### src/rtl/mult_pkg.sv
// Shared types and constants for the shift-add multiplier datapath.
package mult_pkg;

  localparam int MULT_ITER = 32;
  localparam int MULT_W    = 32;

  typedef enum logic [1:0] {
    S_IDLE  = 2'd0,
    S_START = 2'd1,
    S_RUN   = 2'd2,
    S_HOLD  = 2'd3
  } mult_dp_state_e;

  typedef logic [MULT_W-1:0]   mult_operand_t;
  typedef logic [2*MULT_W-1:0] mult_product_t;

endpackage

### src/rtl/mult_prod_reg.sv
// Product register for the shift-add multiplier: {carry, prod} with load,
// add-into-high-half and shift-right operations.
module mult_prod_reg
  import mult_pkg::*;
#(
  parameter int WIDTH = MULT_W
) (
  input  logic                 clk,
  input  logic                 reset,
  input  logic                 i_load,
  input  logic [WIDTH-1:0]     i_mcand,
  input  logic [WIDTH-1:0]     i_mplier,
  input  logic                 i_add,
  input  logic                 i_shift,
  output logic [2*WIDTH-1:0]   o_prod,
  output logic [2*WIDTH-1:0]   o_shifted
);

  logic [WIDTH-1:0]   r_mcand;
  logic [2*WIDTH-1:0] r_prod;
  logic               r_carry;
  logic [WIDTH:0]     w_sum;
  logic [2*WIDTH-1:0] w_shifted;

  // The carry out of the add becomes the MSB on the following shift.
  assign w_sum     = {1'b0, r_prod[2*WIDTH-1:WIDTH]} + {1'b0, r_mcand};
  assign w_shifted = {r_carry, r_prod[2*WIDTH-1:1]};

  always_ff @(posedge clk or posedge reset) begin
    if (reset) begin
      r_mcand <= '0;
      r_prod  <= '0;
      r_carry <= 1'b0;
    end else if (i_load) begin
      r_mcand <= i_mcand;
      r_prod  <= {{WIDTH{1'b0}}, i_mplier};
      r_carry <= 1'b0;
    end else if (i_shift) begin
      r_prod  <= w_shifted;
      r_carry <= 1'b0;
    end else if (i_add) begin
      {r_carry, r_prod[2*WIDTH-1:WIDTH]} <= w_sum;
    end
  end

  assign o_prod    = r_prod;
  assign o_shifted = w_shifted;

endmodule

### src/rtl/mult_datapath.sv
// Shift-add multiplier datapath with operand/result valid-ready handshakes.
// Define MULT_DP_OVF_EN to add the ovf output (product exceeds WIDTH bits).
module mult_datapath
  import mult_pkg::*;
#(
  parameter int WIDTH = MULT_W
) (
  input  logic                 clk,
  input  logic                 reset,
  input  logic                 in_valid,
  output logic                 in_ready,
  input  logic [WIDTH-1:0]     multiplicand,
  input  logic [WIDTH-1:0]     multiplier,
  output logic                 start,
  output logic                 multiplier_bit0,
  input  logic                 prod_reg_ld_high,
  input  logic                 prod_reg_shift_rt,
  input  logic                 done,
  output logic                 out_valid,
  input  logic                 out_ready,
  output logic [2*WIDTH-1:0]   product
`ifdef MULT_DP_OVF_EN
  ,
  output logic                 ovf
`endif
);

  mult_dp_state_e     r_state;
  logic               r_in_ready;
  logic               r_start;
  logic               r_out_valid;
  logic [2*WIDTH-1:0] r_result;
  logic               w_load;
  logic               w_run;
  logic               w_shift;
  logic               w_add;
  logic [2*WIDTH-1:0] w_prod;
  logic [2*WIDTH-1:0] w_shifted;

  // Sequencer commands are honoured only in S_RUN; shift wins over add.
  assign w_load  = (r_state == S_IDLE) && in_valid;
  assign w_run   = (r_state == S_RUN);
  assign w_shift = w_run && prod_reg_shift_rt;
  assign w_add   = w_run && prod_reg_ld_high && !prod_reg_shift_rt;

  mult_prod_reg #(.WIDTH(WIDTH)) u_prod_reg (
    .clk       (clk),
    .reset     (reset),
    .i_load    (w_load),
    .i_mcand   (multiplicand),
    .i_mplier  (multiplier),
    .i_add     (w_add),
    .i_shift   (w_shift),
    .o_prod    (w_prod),
    .o_shifted (w_shifted)
  );

`ifdef MULT_DP_OVF_EN
  logic r_ovf;
`endif

  always_ff @(posedge clk or posedge reset) begin
    if (reset) begin
      r_state     <= S_IDLE;
      r_in_ready  <= 1'b1;
      r_start     <= 1'b0;
      r_out_valid <= 1'b0;
      r_result    <= '0;
`ifdef MULT_DP_OVF_EN
      r_ovf       <= 1'b0;
`endif
    end else begin
      case (r_state)
        S_IDLE: begin
          if (in_valid) begin
            r_state    <= S_START;
            r_in_ready <= 1'b0;
            r_start    <= 1'b1;
          end
        end
        S_START: begin
          r_start <= 1'b0;
          r_state <= S_RUN;
        end
        S_RUN: begin
          if (w_shift && done) begin
            r_result    <= w_shifted;
            r_out_valid <= 1'b1;
            r_state     <= S_HOLD;
`ifdef MULT_DP_OVF_EN
            r_ovf       <= |w_shifted[2*WIDTH-1:WIDTH];
`endif
          end
        end
        S_HOLD: begin
          if (out_ready) begin
            r_out_valid <= 1'b0;
            r_in_ready  <= 1'b1;
            r_state     <= S_IDLE;
          end
        end
        default: r_state <= S_IDLE;
      endcase
    end
  end

  assign in_ready        = r_in_ready;
  assign start           = r_start;
  assign out_valid       = r_out_valid;
  assign product         = r_result;
  assign multiplier_bit0 = w_prod[0];
`ifdef MULT_DP_OVF_EN
  assign ovf             = r_ovf;
`endif

  a_no_add_and_shift: assert property (@(posedge clk) disable iff (reset)
    !(w_run && prod_reg_ld_high && prod_reg_shift_rt));

endmodule

### config.mk
export PLATFORM = asap7
export DESIGN_NAME = mult_datapath
export DESIGN_NICKNAME = d
export VERILOG_FILES = /design/src/rtl/mult_pkg.sv /design/src/rtl/mult_prod_reg.sv /design/src/rtl/mult_datapath.sv
export SDC_FILE = /design/constraint.sdc
export NUM_CORES = 1
export LEC_CHECK = 0
export BUFFER_PORTS_ARGS = -buffer_cell BUFx2_ASAP7_75t_R
export CAP_MARGIN = 40
export CORE_ASPECT_RATIO = 0.7
export CORE_MARGIN = 0.75
export CORE_UTILIZATION = 25
export CORNER = WC
export CTS_BUF_LIST = BUFx8_ASAP7_75t_R
export DETAILED_ROUTE_END_ITERATION = 7
export HOLD_SLACK_MARGIN = 8.0
export PLACE_DENSITY = 0.51
export SETUP_SLACK_MARGIN = 10.0
export SYNTH_ARGS = -nofsm -noshare
export SYNTH_HDL_FRONTEND = slang
export SYNTH_SLANG_ARGS = --single-unit
### constraint.sdc
# times in ps, capacitances in fF
create_clock -name clk -period 1243 [get_ports clk]
set_input_delay 62.15 -clock clk [delete_from_list [all_inputs] [get_ports clk]]
set_output_delay 62.15 -clock clk [all_outputs]
set_load 5 [all_outputs]
==> results of run 1 <==
==> metal layers <==
metal,GRT usage,share of wire,up-vias
M1,-,-,4011
M3,0.111,0.42,557
M4,0.0264,0.081,117
M6,0,0,0
M7,0,0,-
M2,0.182,0.47,6330
M5,0.0222,0.031,0
==> final cells by class <==
class / count / area, µm² / area share
tie: 166 / 7.26 / 0.0413
sequential: 166 / 62.9 / 0.358
timing repair buffer: 221 / 16.3 / 0.0926
multi-input combinational: 668 / 73.0 / 0.416
clock inverter: 14 / 2.03 / 0.0115
tap: 188 / 5.48 / 0.0312
inverter: 127 / 5.61 / 0.0319
clock buffer: 18 / 3.15 / 0.0179
==> cells by family after synthesis <==
logic type,synth area share
buffers and inverters,0.0813
adder cells (fa/ha/maj),0.0235
other,0.000295
AO/OA/AOI/OAI,0.250
AND/OR/NAND/NOR,0.159
flip-flops,0.425
XOR/XNOR,0.0608
==> worst max-delay path: cells and delay by family, from the launching register on <==
kind | cells | cell delay [ps]
flops | 1 | 138
buf+inv | 3 | 271
compound gates | 3 | 99
simple gates | 2 | 153
==> cell usage after synthesis (all sizes together), types with 12 or more instances <==
master / count / area [µm²]
DFFASRHQN: 166 / 62.9
OA21: 129 / 13.2
INV: 127 / 5.57
NAND2: 91 / 7.96
BUF: 82 / 6.47
AO21: 76 / 6.65
AND3: 46 / 4.02
AO221: 40 / 5.83
OR2: 38 / 3.32
XOR2: 36 / 5.77
AND2: 34 / 2.97
MAJ: 25 / 3.28
OAI22: 21 / 3.06
XNOR2: 20 / 3.22
OA211: 17 / 1.98
OAI21: 17 / 1.98
OR3: 15 / 1.31
NOR2: 12 / 1.05
==> sequential cells by signal, indices dropped and copies added (netlist names) <==
signal and flops:
in_ready 1, start 1, u_prod_reg.o_prod 64, product 64, u_prod_reg.r_carry 1, u_prod_reg.r_mcand 32, r_state 2, out_valid 1
==> through the flow <==
| step | util | area, µm² |
|---|---|---|
| final | 0.299 | 176 |
| after global routing | 0.299 | 176 |
| after CTS | 0.298 | 175 |
| after detailed placement | 0.281 | 166 |
| after global placement | 0.281 | 166 |
| after floorplan | - | 155 |
==> repair_timing <==
action / 4_1_cts / 5_1_grt
hold buffers: 64 / 5
hold endpoints to repair: 80 / 5
resized for setup: 0 / 0
==> worst paths after layout <==
check / start / to / slack, ps / cells past startpoint
max reg2reg: r_state[1] / u_prod_reg.o_prod[46] / 528 / 8
min in group asynchronous: reset / u_prod_reg.r_mcand[13] / 21 / 3
max in group asynchronous: reset / in_ready / 954 / 4
min reg2reg: out_valid / out_valid / 86 / 1
min: multiplicand[1] / u_prod_reg.r_mcand[1] / 19 / 3
max: r_state[1] / u_prod_reg.o_prod[46] / 528 / 8
==> report_power, final <==
| group | switching [mW] | leakage, nW | internal [mW] | total, mW |
|---|---|---|---|---|
| clock network | 0.0521 | 83.8 | 0.0441 | 0.0962 |
| logic | 0.313 | 1050 | 0.319 | 0.633 |
| registers | 0.0587 | 409 | 0.215 | 0.274 |
==> results.cfg, run 1 <==
[clock_network]
cts_max_path_buffers = 2
post-cts-setup-buffer-count = 0
clock_latency_ps = 101
cts_made_buffers = 17
cts_tree = done
h-tree-depth = 4
clockRootBuffer = BUFx8
clock-sinks = 166
clkSlewWorstSetupHoldPaths_ps = 30

[routing]
viasPerCell = 7.02
antenna_left = 0
drt-pass1-iter-count = 4
m3_length_um = 1560
m4WireLength_um = 302
detail_route.wl_per_cell_um = 2.39
wl_um = 3740
via_count = 11000
m2_length_um = 1760
drc = 0
drt_iter0_markers = 261

[floorplanning]
fp.coreArea_um2 = 588
rows = 75
ios = 139
start_util = 0.252
die_w_um = 30.6
die_area_um2 = 669
fp.dieH_um = 21.9

[cells_and_area]
area_growth_pct = 18.7
antenna-diode-count = 0
stdcell_count = 1568
layout_commonest_cell = BUFx2
final_nets = 1439
final_cell_mix = BUFx2 (216), DFFASRHQNx1 (166), TIEHIx1 (166), OA21x2 (129), INVx1 (125)
drive_gt1_frac = 0.413
num-fill-cells = 2781

[critical_path]
startpoint_type = flip-flop
crit_chain = INVx1 -> AND3x1 -> BUFx2 -> NOR2x1 -> BUFx2 -> AO21x1 -> AO21x1 -> OAI21x1
crit_arrival_ps = 779
slowest_delay_ps = 138
worstSetupEndpointType = flip-flop
crit_type = reg2reg
crit_required_ps = 1307
cpMaxStageDelayCell = DFFASRHQNx1
cp_max_fo = 31

[yosys]
synth_top_flop_cell = DFFASRHQNx1
async_reset_ff_frac = 1.00
syn_inst = 1044
synth_cell_types = 42
avgSynthCellArea_um2 = 0.142
yosysSeqAreaShare = 0.425
synth_warnings = 1
syn_area_um2 = 148
yosys_register_bits = 166

[hold_path]
hp-class = in2reg

[timing]
rsz0062_at_grt = no
worstMarginPinSlew_ps = 257
relSlewSlack = 0.197
setup_slack_ps = 528
finClkSkew_ps = 7.75
finalSetupViolations = 0
report.final.slew_viol_count = 0
setup_tns_ps = 0
fin_crit_ps = 715
fin_crit_sh = 0.575
max_freq_mhz = 1400
timing.hold.ws_ps = 19.2
hold_viol_final = 0

[place]
pre_cts_ws_ps = 542
gp_congestion = 0.564
dp_hpwl_um = 2700
io_buffers = 138
placed_cells = 1467

[power]
p_per_area_mw_per_mm2 = 5710
finalPower_mw = 1.00
peakVddDrop_mv = 1.67
p_leak_nw = 1540

[grt]
grt_overflow = 0
grt_max_degree = 64
grt_pass1_wl_um = 5600
grt_pass1_vias = 9700
grt_usage = 0.0686

[run]
drv_cap = 0

[run_status]
status = finished, final reports clean
Note: power is estimated with default switching activity, not from simulation.
==> run 2, diff against run 1 <==
- ABC_AREA: not set -> 1
- PLACE_DENSITY: 0.51 -> 0.52
- clock period: 1243 -> 615 ps (I/O delays scaled with it)
==> run 2 against run 1 <==
Compared with the run above:
- count of clock-buffer cells in the layout is 1 lower
- hold slack lost 4.2 ps
- maximum frequency is 37% higher
- die area up 4.5%
- clock skew up 0.41 ps
- sequential power rose by 100%
- synthesized cell count up 10%
- non-clock buffer count grew 78
- sequential cell count did not move
- critical path type unchanged
==> results.cfg, run 2 <==
[timing]
report.final.slew_viol_count = 0
fin_crit_sh = 0.845
relSlewSlack = 0.229
finalSetupViolations = 0
rsz0062_at_grt = no
worstMarginPinSlew_ps = 247
finClkSkew_ps = 8.16
fin_crit_ps = 520
hold_viol_final = 0
max_freq_mhz = 1920
setup_tns_ps = 0

[critical_path]
r2r_start = r_state[1]
crit_arrival_ps = 579
cpMaxStageDelayCell = DFFASRHQNx1
cp_max_fo = 21
crit_chain = AND3x1 -> NOR2x2 -> AND2x4 -> NOR2x2 -> INVx2 -> AO21x1 -> AO21x1 -> OAI21x1
crit_type = reg2reg
critPathLaunch = r_state[1]
startpoint_type = flip-flop
crit_required_ps = 674
slowest_delay_ps = 133
worstSetupEndpointType = flip-flop

[clock_network]
cts_tree = done
clkSlewWorstSetupHoldPaths_ps = 28
cts_made_buffers = 17
ctsResizeCount = 0
clock-sinks = 166
clockRootBuffer = BUFx8
cts_max_path_buffers = 2
clock_latency_ps = 98
h-tree-depth = 4

[routing]
detail_route.wl_per_cell_um = 2.09
viasPerCell = 6.41
antenna_left = 0
drt-pass1-iter-count = 4
via_count = 11400
drt_iter0_markers = 271
drc = 0
wl_um = 3710

[floorplanning]
fp.coreArea_um2 = 611
rows = 76
start_util = 0.254
die_w_um = 31.3
ios = 139
die_area_um2 = 698
fp.dieH_um = 22.3

[place]
io_buffers = 138
gp_congestion = 0.549
placed_cells = 1601
dp_hpwl_um = 2780

[yosys]
syn_area_um2 = 155
synth.top_cell.area_share = 0.406
synth_warnings = 1
synth_top_cell_by_area = DFFASRHQNx1
synth_cell_types = 37
yosys_register_bits = 166
async_reset_ff_frac = 1.00
avgSynthCellArea_um2 = 0.135
synth_area_leaders = DFFASRHQNx1 (41%), NOR2x1 (8.9%), AO21x1 (7.1%), OAI21x1 (6.3%), NAND2x1 (4.7%)
yosysSeqAreaShare = 0.406
synth_top_flop_cell = DFFASRHQNx1
synth.most_common_cell = DFFASRHQNx1
syn_inst = 1151
synth_common_cells = DFFASRHQNx1 (166), INVx1 (160), NOR2x1 (158)

[power]
peakVddDrop_mv = 2.43
p_leak_nw = 1740
p_per_area_mw_per_mm2 = 10600
finalPower_mw = 2.02

[cells_and_area]
final_nets = 1643
stdcell_count = 1774
antenna-diode-count = 0
drive_gt1_frac = 0.314
final_cell_mix = BUFx2 (289), DFFASRHQNx1 (166), TIEHIx1 (166), INVx1 (159), NOR2x1 (158)
area_growth_pct = 22.5
layout_commonest_cell = BUFx2
multi_input_area_um2 = 79.2
num-fill-cells = 2972
seq_area_um2 = 62.9

[grt]
grt_max_degree = 73
grt_pass1_vias = 10600
grt_pass1_wl_um = 5750
grt_usage = 0.0655
grt_overflow = 0

[hold_path]
hp-class = in2reg
holdCritStartpoint = multiplier[27]

[run]
drv_cap = 0

[run_status]
status = finished, final reports clean
-- run 2: changes by cell type after synthesis, sizes merged, moves of 14 or more --
cell | previous run | this run
INV | 127 | 168
OAI22 | 21 | 1
OA21 | 129 | 25
OR2 | 38 | 10
AO21 | 76 | 125
OAI21 | 17 | 84
OR3 | 15 | 1
MAJ | 25 | 1
NOR2 | 12 | 177
OA211 | 17 | 0
BUF | 82 | 63
AOI21 | 8 | 59
-- run 2: through the flow --
step | utilization | hold WS, ps | worst slack [ps] | cell area [µm²]
after floorplan | - | 41.3 | 78.8 | 162
after global placement | 0.286 | 66.9 | 109 | 174
after detailed placement | 0.286 | 67.2 | 103 | 174
after CTS | 0.310 | 8.03 | 99.5 | 189
after global routing | 0.311 | 8.01 | 78.7 | 190
final | 0.311 | 15.0 | 95.0 | 190
-- run 2: worst max-delay path: cells and delay by family, from the launching register on --
kind	cells	cell delay [ps]
simple gates	4	183
flops	1	133
compound gates	3	102
buf+inv	1	57
-- run 2: cell families after synthesis --
family	count (synthesis)	synth area share
adders and majority gates	2	0.00216
other	1	0.000282
xor gates and xnor gates	56	0.0584
DFF	166	0.406
buffers and inverters	231	0.0832
AOI/OAI and AO/OA	334	0.232
and+or+nand+nor	361	0.218
-- run 2: report_power, final --
group | switching [mW] | internal, mW
combinational | 0.728 | 0.539
sequential | 0.130 | 0.426
clock | 0.107 | 0.0850
-- run 2: timing repair --
item / in CTS / in global routing
hold buffers: 130 / 12
endpoints found under the hold margin: 138 / 12
setup buffers: 0 / 0
-- run 2: final timing paths --
kind | end | slack (ps) | depth (start not counted)
min | u_prod_reg.o_prod[27] | 15 | 4
max in group asynchronous | u_prod_reg.o_prod[53] | 364 | 5
max reg2reg | u_prod_reg.o_prod[39] | 95 | 8
min in group asynchronous | product[13] | 24 | 4
min reg2reg | out_valid | 83 | 1
max | u_prod_reg.o_prod[39] | 95 | 8
-- run 2: cell type report --
cell class	count	share of cell area
Clock buffer	17	0.0157
Inverter	168	0.0398
Clock inverter	14	0.0120
Multi-Input combinational cell	753	0.417
Sequential cell	166	0.331
Tie cell	166	0.0382
Tap cell	191	0.0293
Timing Repair Buffer	299	0.117
-- run 2: per-layer routing --
metal | GRT usage | vias up | routed length, µm | part of all wire
M3 | 0.113 | 484 | 1620 | 0.44
M5 | 0.0132 | 0 | 82 | 0.022
M6 | 0 | 0 | 0 | 0
M7 | 0 | - | 0 | 0
M1 | - | 4346 | - | -
M2 | 0.178 | 6415 | 1770 | 0.48
M4 | 0.0188 | 120 | 243 | 0.065
==> run 3, diff against run 2 <==
- ABC_AREA: 1 -> 0
- PLACE_DENSITY: 0.52 -> 0.51
- clock period: 615 -> 512 ps (I/O delays scaled with it)
==> run 3 against run 2 <==
Compared with the run above:
- the flow now finishes with violations (negative setup slack)
- via count rose by 8.0%
- global-route usage increased by 0.78 points
- combinational power rose by 46%
- clock skew up 0.079 ps
- register-to-register slack got worse by 160 ps
- count of clock-buffer cells in the layout unchanged
- final area increased by 4.1%
- largest cell class unchanged
==> results.cfg, run 3 (synthesized netlist as in run 1, its figures left out) <==
[routing]
viasPerCell = 6.65
wl_um = 4000
detail_route.wl_per_cell_um = 2.17
via_count = 12300
antenna_left = 0
drt_iter0_markers = 282
drt-pass1-iter-count = 4
drc = 0

[cells_and_area]
seq_area_um2 = 62.9
antenna-diode-count = 0
area_growth_pct = 33.6
layout_commonest_cell = BUFx2
final_cell_mix = BUFx2 (465), DFFASRHQNx1 (166), TIEHIx1 (166), OA21x2 (129), INVx1 (123)
drive_gt1_frac = 0.514
multi_input_area_um2 = 73.1
num-fill-cells = 2981
final_nets = 1717

[power]
p_per_area_mw_per_mm2 = 13700
peakVddDrop_mv = 3.26
p_leak_nw = 1870

[critical_path]
crit_arrival_ps = 673
slowest_delay_ps = 101
cp_max_fo = 4
crit_type = reg2reg
critPathLaunch = u_prod_reg.r_mcand[0]
r2r_start = u_prod_reg.r_mcand[0]
cp_common_cell = OA211x2
timing.rr.end = u_prod_reg.o_prod[60]
startpoint_type = flip-flop
crit_chain = NOR2x1 -> FAx1 -> MAJx2 -> OA211x2 -> OA31x2 -> OA21x2 -> OA211x2 -> OR3x1 -> AO33x2 -> AO221x1
reg2reg_depth = 10
rrSetupSlack_ps = -69
crit_required_ps = 604
worstSetupEndpointType = flip-flop
cpMaxStageDelayCell = DFFASRHQNx1

[grt]
grt_usage = 0.0733
grt_overflow = 0
grt_max_degree = 60
grt_pass1_vias = 11200
grt_pass1_wl_um = 6080

[timing]
finClkSkew_ps = 8.24
timing.hold.ws_ps = 17.5
relSlewSlack = 0.295
rsz0062_at_grt = yes
setup_tns_ps = -1076
worstMarginPinSlew_ps = 225
fin_crit_ps = 581
setup_slack_ps = -69.0
finalSetupViolations = 25
hold_viol_final = 0
fin_crit_sh = 1.13
report.final.slew_viol_count = 0
max_freq_mhz = 1720

[floorplanning]
ios = 139
rows = 75
die_w_um = 30.6
fp.dieH_um = 21.9
start_util = 0.252
fp.coreArea_um2 = 588
die_area_um2 = 669

[clock_network]
clkSlewWorstSetupHoldPaths_ps = 30
clock-sinks = 166
clock_latency_ps = 101
h-tree-depth = 4
cts_max_path_buffers = 2
cts_tree = done
clockRootBuffer = BUFx8
cts_made_buffers = 17

[run_status]
status = finished, violations left
violations = negative setup slack

[hold_path]
holdCritStartpoint = multiplier[19]
hold_path_depth = 4
hp-class = in2reg
hold-path-endpoint = u_prod_reg.o_prod[19]

[place]
dp_hpwl_um = 2870
gp_congestion = 0.570
io_buffers = 138

[run]
drv_cap = 0
-- run 3: power by group --
part / leakage (nW) / switching, mW / internal (mW)
registers: 409 / 0.0859 / 0.522
logic: 1370 / 0.882 / 0.971
clock network: 89.7 / 0.140 / 0.107
-- run 3: critical path, delay by kind of cell, from the launching register on --
family | cells | cell delay [ps]
compound gates | 6 | 298
fa+ha+maj | 2 | 91
flops | 1 | 101
simple gates | 2 | 81
-- run 3: cell type report --
type	instances	share of cell area
clock buffer	17	0.0150
clock inverter	15	0.0154
multi-input combinational	668	0.370
tie	166	0.0367
inverter	127	0.0287
sequential	166	0.318
timing repair buffer	499	0.189
tap	188	0.0277
-- run 3: how the worst max path moves through the flow --
stage	end	slack (ps)	cells past startpoint
2_1_floorplan	u_prod_reg.o_prod[60]	-92	10
3_3_place_gp	u_prod_reg.o_prod[46]	-64	12
3_5_place_dp	u_prod_reg.o_prod[60]	-63	10
4_1_cts	u_prod_reg.o_prod[60]	-65	10
5_1_grt	u_prod_reg.o_prod[60]	-81	10
6_report	u_prod_reg.o_prod[60]	-69	10
-- run 3: per-layer routing --
| metal | GRT usage | vias to the layer above | wire length [µm] |
|---|---|---|---|
| M7 | 0 | - | 0 |
| M6 | 0 | 0 | 0 |
| M5 | 0.0176 | 0 | 78 |
| M4 | 0.0242 | 123 | 356 |
| M3 | 0.124 | 666 | 1700 |
| M2 | 0.197 | 6919 | 1860 |
| M1 | - | 4567 | - |
-- run 3: timing repair --
item,in CTS,in global routing
pin swaps,5,1
cloned,0,0
setup buffers,3,5
resized for setup,7,5
setup endpoints to repair,24,46
hold endpoints to repair,126,4
hold buffers,192,4
-- run 3: through the flow --
| stage | area (µm²) | power (mW) | worst slack [ps] | std cells | util |
|---|---|---|---|---|---|
| 2_1_floorplan | 155 | 2.00 | -92.3 | 1209 | - |
| 3_3_place_gp | 177 | 2.38 | -63.7 | 1610 | 0.300 |
| 3_5_place_dp | 177 | 2.38 | -63.1 | 1610 | 0.300 |
| 4_1_cts | 197 | 2.71 | -65.3 | 1837 | 0.335 |
| 5_1_grt | 198 | 2.83 | -81.2 | 1846 | 0.336 |
| 6_report | 198 | 2.71 | -69.0 | 1846 | 0.336 |
